Note: the PDK is modified. The flow below ran on ASAP7 with modified .lib files, in which the cells' delays, pin capacitances and power were randomly rescaled. The results are therefore not those of the original ASAP7. The other PDK files (.lef, .gds, wire RC) are unchanged.

[config.mk]
export PLATFORM = asap7
export DESIGN_NAME = seek_controller
export DESIGN_NICKNAME = d
export VERILOG_FILES = /design/src/rtl/seek_controller.sv
export SDC_FILE = /design/constraint.sdc
export NUM_CORES = 1
export LEC_CHECK = 0
export ABC_AREA = 1
export ABC_CLOCK_PERIOD_IN_PS = 250
export BUFFER_PORTS_ARGS = -buffer_cell BUFx2_ASAP7_75t_R
export CORE_ASPECT_RATIO = 1.1
export CORE_UTILIZATION = 45
export CORNER = TC
export DETAILED_ROUTE_END_ITERATION = 6
export PLACE_DENSITY = 0.68
export SLEW_MARGIN = 15
export SYNTH_ARGS = -nofsm -noshare
export SYNTH_HDL_FRONTEND = slang
export SYNTH_SLANG_ARGS = --single-unit
export TC_NLDM_LIB_FILES = /design/modified/asap7sc7p5t_AO_RVT_TT_nldm_211120.lib /design/modified/asap7sc7p5t_INVBUF_RVT_TT_nldm_220122.lib /design/modified/asap7sc7p5t_OA_RVT_TT_nldm_211120.lib /design/modified/asap7sc7p5t_SIMPLE_RVT_TT_nldm_211120.lib /design/modified/asap7sc7p5t_SEQ_RVT_TT_nldm_220123.lib
[constraint.sdc]
# times in ps, capacitances in fF
create_clock -name i_clk -period 250 [get_ports i_clk]
set_clock_uncertainty 10 [all_clocks]
set_input_delay 25 -clock i_clk [delete_from_list [all_inputs] [get_ports i_clk]]
set_output_delay 25 -clock i_clk [all_outputs]
set_load 1 [all_outputs]
[src/rtl/seek_controller.sv]
// -----------------------------------------------------------------------------
// seek_controller
//
// Purpose:
//   Transport front-end for the player. Debounces the raw play, fast-forward
//   and rewind push-buttons and runs a four-state transport FSM
//   (PAUSED / PLAY / FWD / REW) that drives the Timer's count enable and
//   signed step (adder). While a seek button is held, the step magnitude
//   grows in three levels as Timer ticks accumulate.
//
// Configuration:
//   SEEK_AUTOPLAY_EN  when defined, leaving FWD/REW always lands in PLAY;
//                     when undefined, it returns to the state seeking began in.
//
// Ports:
//   i_clk       in   1  system clock, rising edge
//   i_reset     in   1  synchronous, active-low reset
//   i_tick      in   1  one-cycle strobe per Timer step boundary
//   i_play_btn  in   1  raw play/pause button, active-high
//   i_ff_btn    in   1  raw fast-forward button, active-high
//   i_rw_btn    in   1  raw rewind button, active-high
//   o_count     out  1  Timer count enable
//   o_adder     out  9  signed step to Timer adder, two's complement
//   o_state     out  2  transport state: 0 PAUSED, 1 PLAY, 2 FWD, 3 REW
// -----------------------------------------------------------------------------
module seek_controller #(
    parameter int unsigned DEBOUNCE_CYCLES = 4,
    parameter int unsigned HOLD1_TICKS     = 3,
    parameter int unsigned HOLD2_TICKS     = 6,
    parameter logic [7:0]  STEP_L0         = 8'd2,
    parameter logic [7:0]  STEP_L1         = 8'd8,
    parameter logic [7:0]  STEP_L2         = 8'd15
) (
    input  logic       i_clk,
    input  logic       i_reset,
    input  logic       i_tick,
    input  logic       i_play_btn,
    input  logic       i_ff_btn,
    input  logic       i_rw_btn,
    output logic       o_count,
    output logic [8:0] o_adder,
    output logic [1:0] o_state
);

    typedef enum logic [1:0] {
        PAUSED = 2'd0,
        PLAY   = 2'd1,
        FWD    = 2'd2,
        REW    = 2'd3
    } state_t;

    localparam int CW = $clog2(DEBOUNCE_CYCLES + 1);
    localparam int HW = $clog2(HOLD2_TICKS + 1);

    localparam logic [CW-1:0] CNT_LAST = CW'(DEBOUNCE_CYCLES - 1);
    localparam logic [HW-1:0] HOLD1    = HW'(HOLD1_TICKS);
    localparam logic [HW-1:0] HOLD2    = HW'(HOLD2_TICKS);

    // Button index: 0 play, 1 ff, 2 rw
    logic [2:0]    w_raw;
    logic [2:0]    r_deb;
    logic [2:0]    w_debNext;
    logic [CW-1:0] r_dbCnt   [3];
    logic [CW-1:0] w_dbCntNext [3];

    state_t        r_state;
    state_t        w_stateNext;
    state_t        r_retState;
    state_t        w_retNext;
    logic [HW-1:0] r_holdCnt;
    logic [HW-1:0] w_holdNext;
    logic          r_count;
    logic          w_countNext;
    logic [8:0]    r_adder;
    logic [8:0]    w_adderNext;

    logic          w_playEdge;
    logic          w_ff;
    logic          w_rw;
    logic [7:0]    w_step;
    logic [8:0]    w_stepExt;

    assign w_raw = {i_rw_btn, i_ff_btn, i_play_btn};

    // Debounce: the FSM looks at the value each debouncer takes on this edge,
    // so a button change acts on the same edge that accepts it.
    always_comb begin
        for (int i = 0; i < 3; i++) begin
            w_debNext[i]   = r_deb[i];
            w_dbCntNext[i] = '0;
            if (w_raw[i] != r_deb[i]) begin
                if (r_dbCnt[i] == CNT_LAST) begin
                    w_debNext[i] = w_raw[i];
                end else begin
                    w_dbCntNext[i] = r_dbCnt[i] + CW'(1);
                end
            end
        end
    end

    assign w_playEdge = w_debNext[0] & ~r_deb[0];
    assign w_ff       = w_debNext[1];
    assign w_rw       = w_debNext[2];

    // Debouncer registers
    always_ff @(posedge i_clk) begin
        if (!i_reset) begin
            r_deb <= '0;
            for (int i = 0; i < 3; i++) begin
                r_dbCnt[i] <= '0;
            end
        end else begin
            r_deb <= w_debNext;
            for (int i = 0; i < 3; i++) begin
                r_dbCnt[i] <= w_dbCntNext[i];
            end
        end
    end

    // Transport FSM next state, hold counter and registered outputs.
    // Outputs are derived from the next state so they move on the same edge.
    always_comb begin
        w_stateNext = r_state;
        w_retNext   = r_retState;
        w_holdNext  = r_holdCnt;
        w_step      = STEP_L0;
        w_stepExt   = '0;
        w_countNext = 1'b0;
        w_adderNext = 9'd1;

        case (r_state)
            PAUSED, PLAY: begin
                // Seek takes priority; a simultaneous play edge is dropped.
                if (w_ff && !w_rw) begin
                    w_stateNext = FWD;
                    w_retNext   = r_state;
                    w_holdNext  = '0;
                end else if (w_rw && !w_ff) begin
                    w_stateNext = REW;
                    w_retNext   = r_state;
                    w_holdNext  = '0;
                end else if (!w_ff && !w_rw && w_playEdge) begin
                    w_stateNext = (r_state == PAUSED) ? PLAY : PAUSED;
                end
            end
            FWD, REW: begin
                if ((r_state == FWD && !w_ff) || (r_state == REW && !w_rw)) begin
`ifdef SEEK_AUTOPLAY_EN
                    w_stateNext = PLAY;
`else
                    w_stateNext = r_retState;
`endif
                    w_holdNext  = '0;
                end else if (i_tick && (r_holdCnt < HOLD2)) begin
                    w_holdNext = r_holdCnt + HW'(1);
                end
            end
            default: w_stateNext = PAUSED;
        endcase

        if (w_holdNext >= HOLD2) begin
            w_step = STEP_L2;
        end else if (w_holdNext >= HOLD1) begin
            w_step = STEP_L1;
        end

        w_stepExt = {1'b0, w_step};

        case (w_stateNext)
            PLAY: begin
                w_countNext = 1'b1;
                w_adderNext = 9'd1;
            end
            FWD: begin
                w_countNext = 1'b1;
                w_adderNext = w_stepExt;
            end
            REW: begin
                w_countNext = 1'b1;
                w_adderNext = ~w_stepExt + 9'd1;
            end
            default: begin
                w_countNext = 1'b0;
                w_adderNext = 9'd1;
            end
        endcase
    end

    // State register and registered outputs
    always_ff @(posedge i_clk) begin
        if (!i_reset) begin
            r_state    <= PAUSED;
            r_retState <= PAUSED;
            r_holdCnt  <= '0;
            r_count    <= 1'b0;
            r_adder    <= 9'd1;
        end else begin
            r_state    <= w_stateNext;
            r_retState <= w_retNext;
            r_holdCnt  <= w_holdNext;
            r_count    <= w_countNext;
            r_adder    <= w_adderNext;
        end
    end

    assign o_count = r_count;
    assign o_adder = r_adder;
    assign o_state = r_state;

endmodule
[asap7_excerpts/config.mk]
# Excerpt of asap7/config.mk
# The design's config.mk overrides what is set with ?=.
export DONT_USE_CELLS          = *x1p*_ASAP7* *xp*_ASAP7*
export DONT_USE_CELLS          += SDF* ICG*
export MIN_ROUTING_LAYER       ?= M2
export MIN_CLK_ROUTING_LAYER   ?= M4
export MAX_ROUTING_LAYER       ?= M7
[asap7_excerpts/tech.lef]
# Excerpt of asap7/lef/asap7_tech_1x_201209.lef
LAYER M2
  TYPE ROUTING ;
  DIRECTION HORIZONTAL ;
  WIDTH 0.018 ;
  PITCH 0.045 0.036 ;
END M2
LAYER M3
  TYPE ROUTING ;
  DIRECTION VERTICAL ;
  PITCH 0.036 ;
  WIDTH 0.018 ;
END M3
LAYER M4
  TYPE ROUTING ;
  DIRECTION HORIZONTAL ;
  PITCH 0.048 ;
  WIDTH 0.024 ;
END M4
LAYER M5
  TYPE ROUTING ;
  DIRECTION VERTICAL ;
  PITCH 0.048 ;
  WIDTH 0.024 ;
END M5
LAYER M6
  TYPE ROUTING ;
  DIRECTION HORIZONTAL ;
  PITCH 0.064 ;
  WIDTH 0.032 ;
END M6
LAYER M7
  TYPE ROUTING ;
  DIRECTION VERTICAL ;
  PITCH 0.064 ;
  WIDTH 0.032 ;
  TYPE ROUTING ;
  DIRECTION VERTICAL ;
END M7
# Excerpt of asap7/lef/asap7sc7p5t_28_R_1x_220121a.lef
SITE asap7sc7p5t
  CLASS CORE ;
  SIZE 0.054 BY 0.270 ;
END asap7sc7p5t
[asap7_excerpts/setRC.tcl]
# Excerpt of asap7/setRC.tcl
# kohm/um and fF/um, for estimates until the routed wires are extracted.
set_layer_rc -layer M2 -resistance 4.62311E-02 -capacitance 1.84542E-01
set_layer_rc -layer M3 -resistance 3.63251E-02 -capacitance 1.53955E-01
set_layer_rc -layer M4 -resistance 2.03083E-02 -capacitance 1.89434E-01
set_layer_rc -layer M5 -resistance 1.93005E-02 -capacitance 1.71593E-01
set_layer_rc -layer M6 -resistance 1.18619E-02 -capacitance 1.76146E-01
set_layer_rc -layer M7 -resistance 1.25311E-02 -capacitance 1.47030E-01
set_wire_rc -signal -resistance 3.23151E-02 -capacitance 1.73323E-01
set_wire_rc -clock -resistance 5.13971E-02 -capacitance 1.44549E-01
[asap7_excerpts/modified/cells.lib]
/* Modified .lib (not the original ASAP7 values) */
/* An excerpt, not the whole library; the values are the modified ones that the flow read. It holds,
   for a selection of cell families, the type with the most total area after synthesis. It also
   covers part of the worst setup path after synthesis. Some of that path's arcs have their delay
   table, with only the index points near the path's slews and loads. Of an arc's conditions, only
   those that set its delay on the path are kept. Further tables are examples, with their first few
   index points only. Units and nominal conditions, the same in each file, are given once.
   Everything else is left out. */
/* /design/modified/asap7sc7p5t_AO_RVT_TT_nldm_211120.lib (modified) */
library (asap7sc7p5t_AO_RVT_TT_nldm_211120) {
  delay_model : table_lookup;
  capacitive_load_unit (1,ff);
  leakage_power_unit : "1pW";
  time_unit : "1ps";
  voltage_unit : "1V";
  nom_voltage : 0.7;
  lu_table_template (delay_template_7x7_x1) {
    variable_1 : input_net_transition;
    variable_2 : total_output_net_capacitance;
  }
  power_lut_template (power_template_7x7_x1) {
    variable_1 : input_transition_time;
    variable_2 : total_output_net_capacitance;
  }
  cell (AOI21x1_ASAP7_75t_R) {
    area : 0.11664;
    leakage_power () {
      value : 162.508;
    }
    pin (Y) {
      direction : output;
      function : "(!A1 * !B) + (!A2 * !B)";
      timing () {
        related_pin : "B";
        timing_sense : negative_unate;
        timing_type : combinational;
        when : "(A1 * !A2)";
        cell_rise (delay_template_7x7_x1) {
          index_1 ("10, 20, 40");
          index_2 ("1.44, 2.88");
          values ( \
            "14.7002, 20.4118", \
            "17.9231, 23.5692", \
            "23.2923, 30.0869" \
          );
        }
      }
      internal_power () {
        related_pin : "B";
        when : "(!A1 * !A2)";
        rise_power (power_template_7x7_x1) {
          index_1 ("5, 10, 20");
          index_2 ("0.36, 0.72");
          values ( \
            "0.289169, 0.293669", \
            "0.28262, 0.288216", \
            "0.282321, 0.282251" \
          );
        }
      }
    }
    pin (A1) {
      direction : input;
      capacitance : 0.867766;
    }
    pin (A2) {
      direction : input;
      capacitance : 0.751365;
    }
    pin (B) {
      direction : input;
      capacitance : 0.884809;
    }
  }
}
/* /design/modified/asap7sc7p5t_INVBUF_RVT_TT_nldm_220122.lib (modified) */
library (asap7sc7p5t_INVBUF_RVT_TT_nldm_211120) {
  lu_table_template (delay_template_7x7_x1) {
    variable_1 : input_net_transition;
    variable_2 : total_output_net_capacitance;
  }
  cell (BUFx2_ASAP7_75t_R) {
    area : 0.0729;
    leakage_power () {
      value : 107.777;
    }
    pin (Y) {
      direction : output;
      function : "A";
      timing () {
        related_pin : "A";
        timing_sense : positive_unate;
        timing_type : combinational;
        cell_rise (delay_template_7x7_x1) {
          index_1 ("5, 10");
          index_2 ("1.44, 2.88");
          values ( \
            "19.71, 23.5689", \
            "21.7789, 25.5568" \
          );
        }
      }
    }
    pin (A) {
      direction : input;
      capacitance : 0.427423;
    }
  }
  cell (INVx1_ASAP7_75t_R) {
    area : 0.04374;
    leakage_power () {
      value : 46.0429;
    }
    pin (Y) {
      direction : output;
      function : "!A";
    }
    pin (A) {
      direction : input;
      capacitance : 0.452547;
    }
  }
  cell (INVx2_ASAP7_75t_R) {
    area : 0.05832;
    pin (Y) {
      direction : output;
      function : "!A";
      timing () {
        related_pin : "A";
        timing_sense : negative_unate;
        timing_type : combinational;
        cell_fall (delay_template_7x7_x1) {
          index_1 ("40, 80");
          index_2 ("1.44, 2.88");
          values ( \
            "18.8997, 25.9121", \
            "24.6591, 34.3591" \
          );
        }
      }
    }
    pin (A) {
      direction : input;
      capacitance : 0.870751;
    }
  }
}
/* /design/modified/asap7sc7p5t_OA_RVT_TT_nldm_211120.lib (modified) */
library (asap7sc7p5t_OA_RVT_TT_nldm_211120) {
  lu_table_template (delay_template_7x7_x1) {
    variable_1 : input_net_transition;
    variable_2 : total_output_net_capacitance;
  }
  cell (OAI21x1_ASAP7_75t_R) {
    area : 0.11664;
    leakage_power () {
      value : 166.701;
    }
    pin (Y) {
      direction : output;
      function : "(!A1 * !A2) + (!B)";
      timing () {
        related_pin : "A2";
        timing_sense : negative_unate;
        timing_type : combinational;
        cell_rise (delay_template_7x7_x1) {
          index_1 ("20, 40");
          index_2 ("2.88, 5.76");
          values ( \
            "23.5418, 35.0717", \
            "28.7455, 40.5766" \
          );
        }
      }
    }
    pin (A1) {
      direction : input;
      capacitance : 0.812052;
    }
    pin (A2) {
      direction : input;
      capacitance : 0.695323;
    }
    pin (B) {
      direction : input;
      capacitance : 0.913004;
    }
  }
}
/* /design/modified/asap7sc7p5t_SIMPLE_RVT_TT_nldm_211120.lib (modified) */
library (asap7sc7p5t_SIMPLE_RVT_TT_nldm_211120) {
  lu_table_template (delay_template_7x7_x1) {
    variable_1 : input_net_transition;
    variable_2 : total_output_net_capacitance;
  }
  power_lut_template (power_template_7x7_x1) {
    variable_1 : input_transition_time;
    variable_2 : total_output_net_capacitance;
  }
  cell (AND3x1_ASAP7_75t_R) {
    area : 0.08748;
    leakage_power () {
      value : 133.003;
    }
    pin (Y) {
      direction : output;
      function : "(A * B * C)";
      timing () {
        related_pin : "A";
        timing_sense : positive_unate;
        timing_type : combinational;
        cell_rise (delay_template_7x7_x1) {
          index_1 ("5, 10");
          index_2 ("0.72, 1.44, 2.88");
          values ( \
            "29.7884, 34.9324, 43.7297", \
            "31.5506, 36.759, 45.4553" \
          );
        }
      }
    }
    pin (A) {
      direction : input;
      capacitance : 0.483599;
    }
    pin (B) {
      direction : input;
      capacitance : 0.453472;
    }
    pin (C) {
      direction : input;
      capacitance : 0.452878;
    }
  }
  cell (NAND2x1_ASAP7_75t_R) {
    area : 0.08748;
    leakage_power () {
      value : 98.5343;
    }
    pin (Y) {
      direction : output;
      function : "(!A) + (!B)";
      timing () {
        related_pin : "A";
        timing_sense : negative_unate;
        timing_type : combinational;
        cell_fall (delay_template_7x7_x1) {
          index_1 ("5, 10, 20");
          index_2 ("0.72, 1.44, 2.88");
          values ( \
            "7.25537, 9.29803, 13.3179", \
            "8.54796, 10.6124, 14.6548", \
            "10.3176, 12.7467, 17.0601" \
          );
        }
      }
    }
    pin (A) {
      direction : input;
      capacitance : 0.910968;
    }
    pin (B) {
      direction : input;
      capacitance : 0.911105;
    }
  }
  cell (NOR2x1_ASAP7_75t_R) {
    area : 0.08748;
    leakage_power () {
      value : 68.9328;
    }
    pin (Y) {
      direction : output;
      function : "(!A * !B)";
      internal_power () {
        related_pin : "B";
        rise_power (power_template_7x7_x1) {
          index_1 ("5, 10");
          index_2 ("0.72, 1.44, 2.88");
          values ( \
            "0.312471, 0.318595, 0.322995", \
            "0.302565, 0.311987, 0.314601" \
          );
        }
      }
    }
    pin (A) {
      direction : input;
      capacitance : 0.841142;
    }
    pin (B) {
      direction : input;
      capacitance : 0.854431;
    }
  }
  cell (NOR2x2_ASAP7_75t_R) {
    area : 0.1458;
    pin (Y) {
      direction : output;
      function : "(!A * !B)";
      timing () {
        related_pin : "A";
        timing_sense : negative_unate;
        timing_type : combinational;
        cell_rise (delay_template_7x7_x1) {
          index_1 ("20, 40");
          index_2 ("2.88, 5.76");
          values ( \
            "13.7438, 18.5235", \
            "16.9181, 22.5723" \
          );
        }
      }
    }
    pin (A) {
      direction : input;
      capacitance : 1.62186;
    }
    pin (B) {
      direction : input;
      capacitance : 1.7227;
    }
  }
  cell (XNOR2x2_ASAP7_75t_R) {
    area : 0.16038;
    leakage_power () {
      value : 378.459;
    }
    pin (Y) {
      direction : output;
      function : "(A * B) + (!A * !B)";
      timing () {
        related_pin : "A";
        timing_sense : positive_unate;
        timing_type : combinational;
        when : "B";
        cell_rise (delay_template_7x7_x1) {
          index_1 ("5, 10");
          index_2 ("1.44, 2.88, 5.76");
          values ( \
            "18.3222, 21.4143, 26.7245", \
            "19.2882, 22.3799, 27.6912" \
          );
        }
      }
    }
    pin (A) {
      direction : input;
      capacitance : 0.778124;
    }
    pin (B) {
      direction : input;
      capacitance : 0.752278;
    }
  }
}
/* /design/modified/asap7sc7p5t_SEQ_RVT_TT_nldm_220123.lib (modified) */
library (asap7sc7p5t_SEQ_RVT_TT_nldm_220123) {
  lu_table_template (delay_template_7x7) {
    variable_1 : input_net_transition;
    variable_2 : total_output_net_capacitance;
  }
  power_lut_template (passive_power_template_7x1) {
    variable_1 : input_transition_time;
  }
  cell (DFFHQNx1_ASAP7_75t_R) {
    area : 0.2916;
    leakage_power () {
      value : 362.984;
    }
    pin (QN) {
      direction : output;
      function : "IQN";
      timing () {
        related_pin : "CLK";
        timing_sense : non_unate;
        timing_type : rising_edge;
        cell_rise (delay_template_7x7) {
          index_1 ("5, 10, 20");
          index_2 ("1.44, 2.88");
          values ( \
            "71.9443, 82.9759", \
            "74.3507, 85.3846", \
            "78.8817, 89.9144" \
          );
        }
      }
    }
    pin (CLK) {
      direction : input;
      capacitance : 0.389284;
      internal_power () {
        when : "(!D * !QN)";
        fall_power (passive_power_template_7x1) {
          index_1 ("5, 10, 20");
          values ( \
            "0.837802, 0.832791, 0.824179" \
          );
        }
      }
    }
    pin (D) {
      direction : input;
      capacitance : 0.458234;
    }
    ff (IQN,IQNN) {
      clocked_on : "CLK";
      next_state : "!D";
    }
  }
}
The following results are with the modified .lib, not the original.
==> The excerpt's cells in the synthesized netlist <==
{ "synth_cell_usage": {"columns": ["lib_cell", "n", "total_area_um2"], "rows": [
  ["DFFHQNx1", 25, 7.290],
  ["NOR2x1", 36, 3.149],
  ["AOI21x1", 12, 1.400],
  ["NOR2x2", 9, 1.312],
  ["INVx1", 25, 1.094],
  ["NAND2x1", 12, 1.050],
  ["OAI21x1", 7, 0.816],
  ["BUFx2", 5, 0.364],
  ["AND3x1", 4, 0.350],
  ["INVx2", 4, 0.233],
  ["XNOR2x2", 1, 0.160],
  ["types not in the excerpt (9)", 25, 2.858],
  ["all cells", 165, 20.077]
]} }

==> Worst setup path after synthesis, arc by arc <==
OpenSTA, ideal clock, no wires.
{ "synth_launch": {"path_type": "reg-to-reg", "launch_clock_arrival_ps": 0.0} }
{ "synth_arcs": {"columns": ["lib_cell", "pins", "edges", "input_slew_ps", "fanout", "output_load_fF", "arc_delay_ps", "out_arrival_ps"], "rows": [
  ["DFFHQNx1", "CLK to QN", "rise to rise", 0.0, 3, 2.67, 78.9, 78.9],
  ["INVx2", "A to Y", "rise to fall", 49.1, 2, 1.79, 22.1, 101.0],
  ["AOI21x1", "B to Y", "fall to rise", 24.6, 2, 1.80, 20.6, 121.7],
  ["NOR2x1", "A to Y", "rise to fall", 29.2, 3, 2.40, 18.8, 140.4],
  ["OAI21x1", "A2 to Y", "fall to rise", 21.0, 5, 4.90, 31.9, 172.3],
  ["NOR3x1", "A to Y", "rise to fall", 51.3, 1, 1.62, 19.8, 192.1],
  ["NOR2x2", "A to Y", "fall to rise", 20.4, 4, 3.78, 15.3, 207.5],
  ["NOR2x2", "A to Y", "rise to fall", 18.6, 2, 1.75, 11.4, 218.9],
  ["INVx2", "A to Y", "fall to rise", 11.3, 2, 1.82, 14.2, 233.0],
  ["NAND2x1", "A to Y", "rise to fall", 16.4, 1, 0.75, 9.8, 242.8],
  ["AOI21x1", "A2 to Y", "fall to rise", 11.3, 1, 0.46, 10.9, 253.7]
]} }
{ "synth_capture": {"arrival_ps": 253.7, "t_required_ps": 211.4, "slack_ps": -42.3} }

The following results are with the modified .lib, not the original.
==> reports/summary.txt <==
Critical Path Start Type -> flop
Synthesized net count -> 171
FMAX -> 3430 MHz
Yosys reg bits -> 25
Global route overflow -> 0
CTS tree -> built
Gate Count Post-Synth -> 165
I/O Pins -> 18
Worst-margin pin slew -> 56.8 ps
CP max FO -> 5
Root Driver -> BUFx2
Via-per-instance ratio -> 5.12
Final core utilization -> 62.0%
Share of layout cells above drive strength 1 -> 38.2%
Via count -> 1368
Library cells used by synthesis -> 20
Clock Latency Late Sink -> 55 ps
Slew headroom -> 82.2%
Most Frequent Cell on Critical Path -> NOR2x2
Routability cong. -> 0.491
Post-route setup slack -> -42.0 ps
R2r endpoint -> o_adder[3]
Delay-heaviest family, CP -> flip-flops
CP Cell Sequence -> NOR2x2, AOI21x1, NOR2x2, OAI21x1, NOR3x1, NOR2x2, NOR2x2, INVx4, NAND2x1, AOI21x1
Buffers on Ports -> 17
Final hold viol count -> 0
CTS Sinks -> 25
Setup crit end -> o_adder[3]
Min-delay src -> i_reset
Die Wd -> 8.37 um
HP Class -> in2reg
Ant diodes -> 0
Worst Hold Margin -> 1.16 ps
H-tree depth -> 1
DRT iter0 DRCs -> 2
Core Rows -> 25
Vias in the first global route -> 1406
Total of max-cap violations -> 0
Seq/Total Area, Yosys -> 36.3%
CP arrival -> 325 ps
Starting Density -> 47.1%
R2R cell count -> 10
Fin area -> 26.4 um^2
Slew Viols, Final -> 0
Nets@finish -> 224
RSZ-0062 raised after global routing -> true
# setup viols final -> 15
Syn Area/Cell -> 0.122 um^2
CP max-delay cell -> DFFHQNx1
Final TNS setup -> -409 ps
Crit path capture type -> flop
Post-route ant nets -> 0
Buffer depth of the longest clock path -> 2
Critical path required time -> 283 ps
Post-layout min period -> 292 ps
Global-route wire length before repair -> 555 um
FF-to-FF Start -> r_dbCnt[0][6]
Flop-to-flop setup slack -> -42 ps
1st-pass router iterations -> 3
Failing checks -> setup timing
Cell area after synthesis -> 20.1 um^2
Final period utilization -> 117%
# DRC -> 0
Total Wirelength -> 311 um
Pwr dens -> 9360 nW/um^2
Yosys warning count -> 2
P&R area growth vs syn -> 31.7%
Worst-path clk slew -> 44 ps
Die Height -> 9.01 um
Largest net degree at the start of global routing -> 15
Critical Path Source -> r_dbCnt[0][6]
Largest stage delay, worst path -> 96 ps
Post-DR wirelength/cell -> 1.16 um
Peak supply drop -> 0.00218 V
DP Area -> 25.0 um^2
Core Area -> 42.6 um^2
Crit path buf inv count -> 1
CTS buffer count -> 3
Critical path depth -> 10
P_leak -> 29.4 nW
Outcome -> finished with violations
Number of fill cells -> 241
Total track usage -> 5.78%
WS Path Type -> reg2reg
DP Wirelength -> 261 um
Die area -> 75.4 um^2
==> metrics by stage <==
stage	cells	power, mW	worst slack [ps]
2_1_floorplan	165	0.200	-41.4
3_3_place_gp	254	0.208	-37.0
3_5_place_dp	254	0.209	-47.0
4_1_cts	266	0.248	-45.8
5_1_grt	267	0.253	-56.8
6_report	267	0.247	-42.0
==> power by group <==
part           internal [mW]  switching [mW]
registers              0.176         0.00172
clock network         0.0128          0.0318
logic                 0.0131          0.0119
==> cells in the final DEF, fill, tap and decap left out, types with 2 or more instances in the layout <==
cell type,count
BUFx3,28
DFFHQNx1,25
AND3x1,4
NOR3x1,6
AOI21x1,12
AND2x2,3
INVx2,3
OAI21x1,7
BUFx6f,8
BUFx2,22
INVx1,25
NOR2x2,11
NAND2x2,2
NAND2x1,12
NOR2x1,34
AO21x1,8
INVx3,2
==> sequential cells by signal, indices dropped and copies added, names as in the netlist <==
signal	flops
o_state	2
r_deb	3
r_dbCnt	9
o_adder	5
r_holdCnt	3
r_retState	2
o_count	1
==> routing by layer <==
metal,global-route usage (%),vias to the layer above,wire (um)
M7,0,-,0
M6,0,0,0
M5,2.24,0,9
M4,1.69,12,16
M3,13.1,31,169
M2,10.9,724,115
M1,-,601,-
==> cell families (layout without fill, tap and decap cells) <==
group                     after synthesis  after routing  synth area share [%]
AOI/OAI and AO/OA                      29             29                  16.0
xor gates and xnor gates                1              1                 0.799
buffers and inverters                  38             90                  10.2
DFF                                    25             25                  36.3
and+or+nand+nor                        72             72                  36.7
==> how the worst min path moves through the flow <==
stage | to | cells after the start
final | r_deb[0] | 3
after global routing | r_deb[0] | 3
after CTS | r_deb[0] | 3
after detailed placement | r_retState[1] | 2
after global placement | r_retState[1] | 2
after floorplan | r_retState[1] | 1
==> synth_stat cells, drive strengths merged <==
| master | n | area (um^2) |
|---|---|---|
| DFFHQN | 25 | 7.29 |
| XNOR2 | 1 | 0.160 |
| BUF | 7 | 0.539 |
| AOI21 | 12 | 1.40 |
| AO21 | 8 | 0.700 |
| AND3 | 4 | 0.350 |
| OA211 | 1 | 0.117 |
| NOR3 | 6 | 0.962 |
| AOI211 | 1 | 0.175 |
| NAND2 | 14 | 1.34 |
| OAI21 | 7 | 0.816 |
| NOR2 | 45 | 4.46 |
| AND2 | 3 | 0.262 |
| INV | 31 | 1.50 |
==> area by class of cell <==
| class | count | area (um^2) | area share [%] |
|---|---|---|---|
| clock buffer | 3 | 0.219 | 0.827 |
| timing repair buffer | 55 | 5.00 | 18.9 |
| clock inverter | 1 | 0.0729 | 0.276 |
| multi-input combinational | 102 | 10.9 | 41.1 |
| sequential | 25 | 7.29 | 27.6 |
| tap | 50 | 1.46 | 5.52 |
| inverter | 31 | 1.53 | 5.79 |
==> what timing repair did <==
item                                    4_1_cts  5_1_grt
endpoints found under the hold margin         9        0
endpoints found under the setup margin       15       16
resized for setup                            10        1
pin swaps                                    13        8
hold buffers                                  4        0
setup buffers                                 5        2
gates cloned                                  0        0
==> worst register-to-register path: stages, from the launching register on <==
cell	delay [ps]
DFFHQNx1	96
NOR2x2	21
AOI21x1	24
NOR2x2	15
OAI21x1	32
NOR3x1	22
NOR2x2	16
NOR2x2	12
INVx4	13
NAND2x1	9
AOI21x1	11
(Power assumes the default switching activity.)
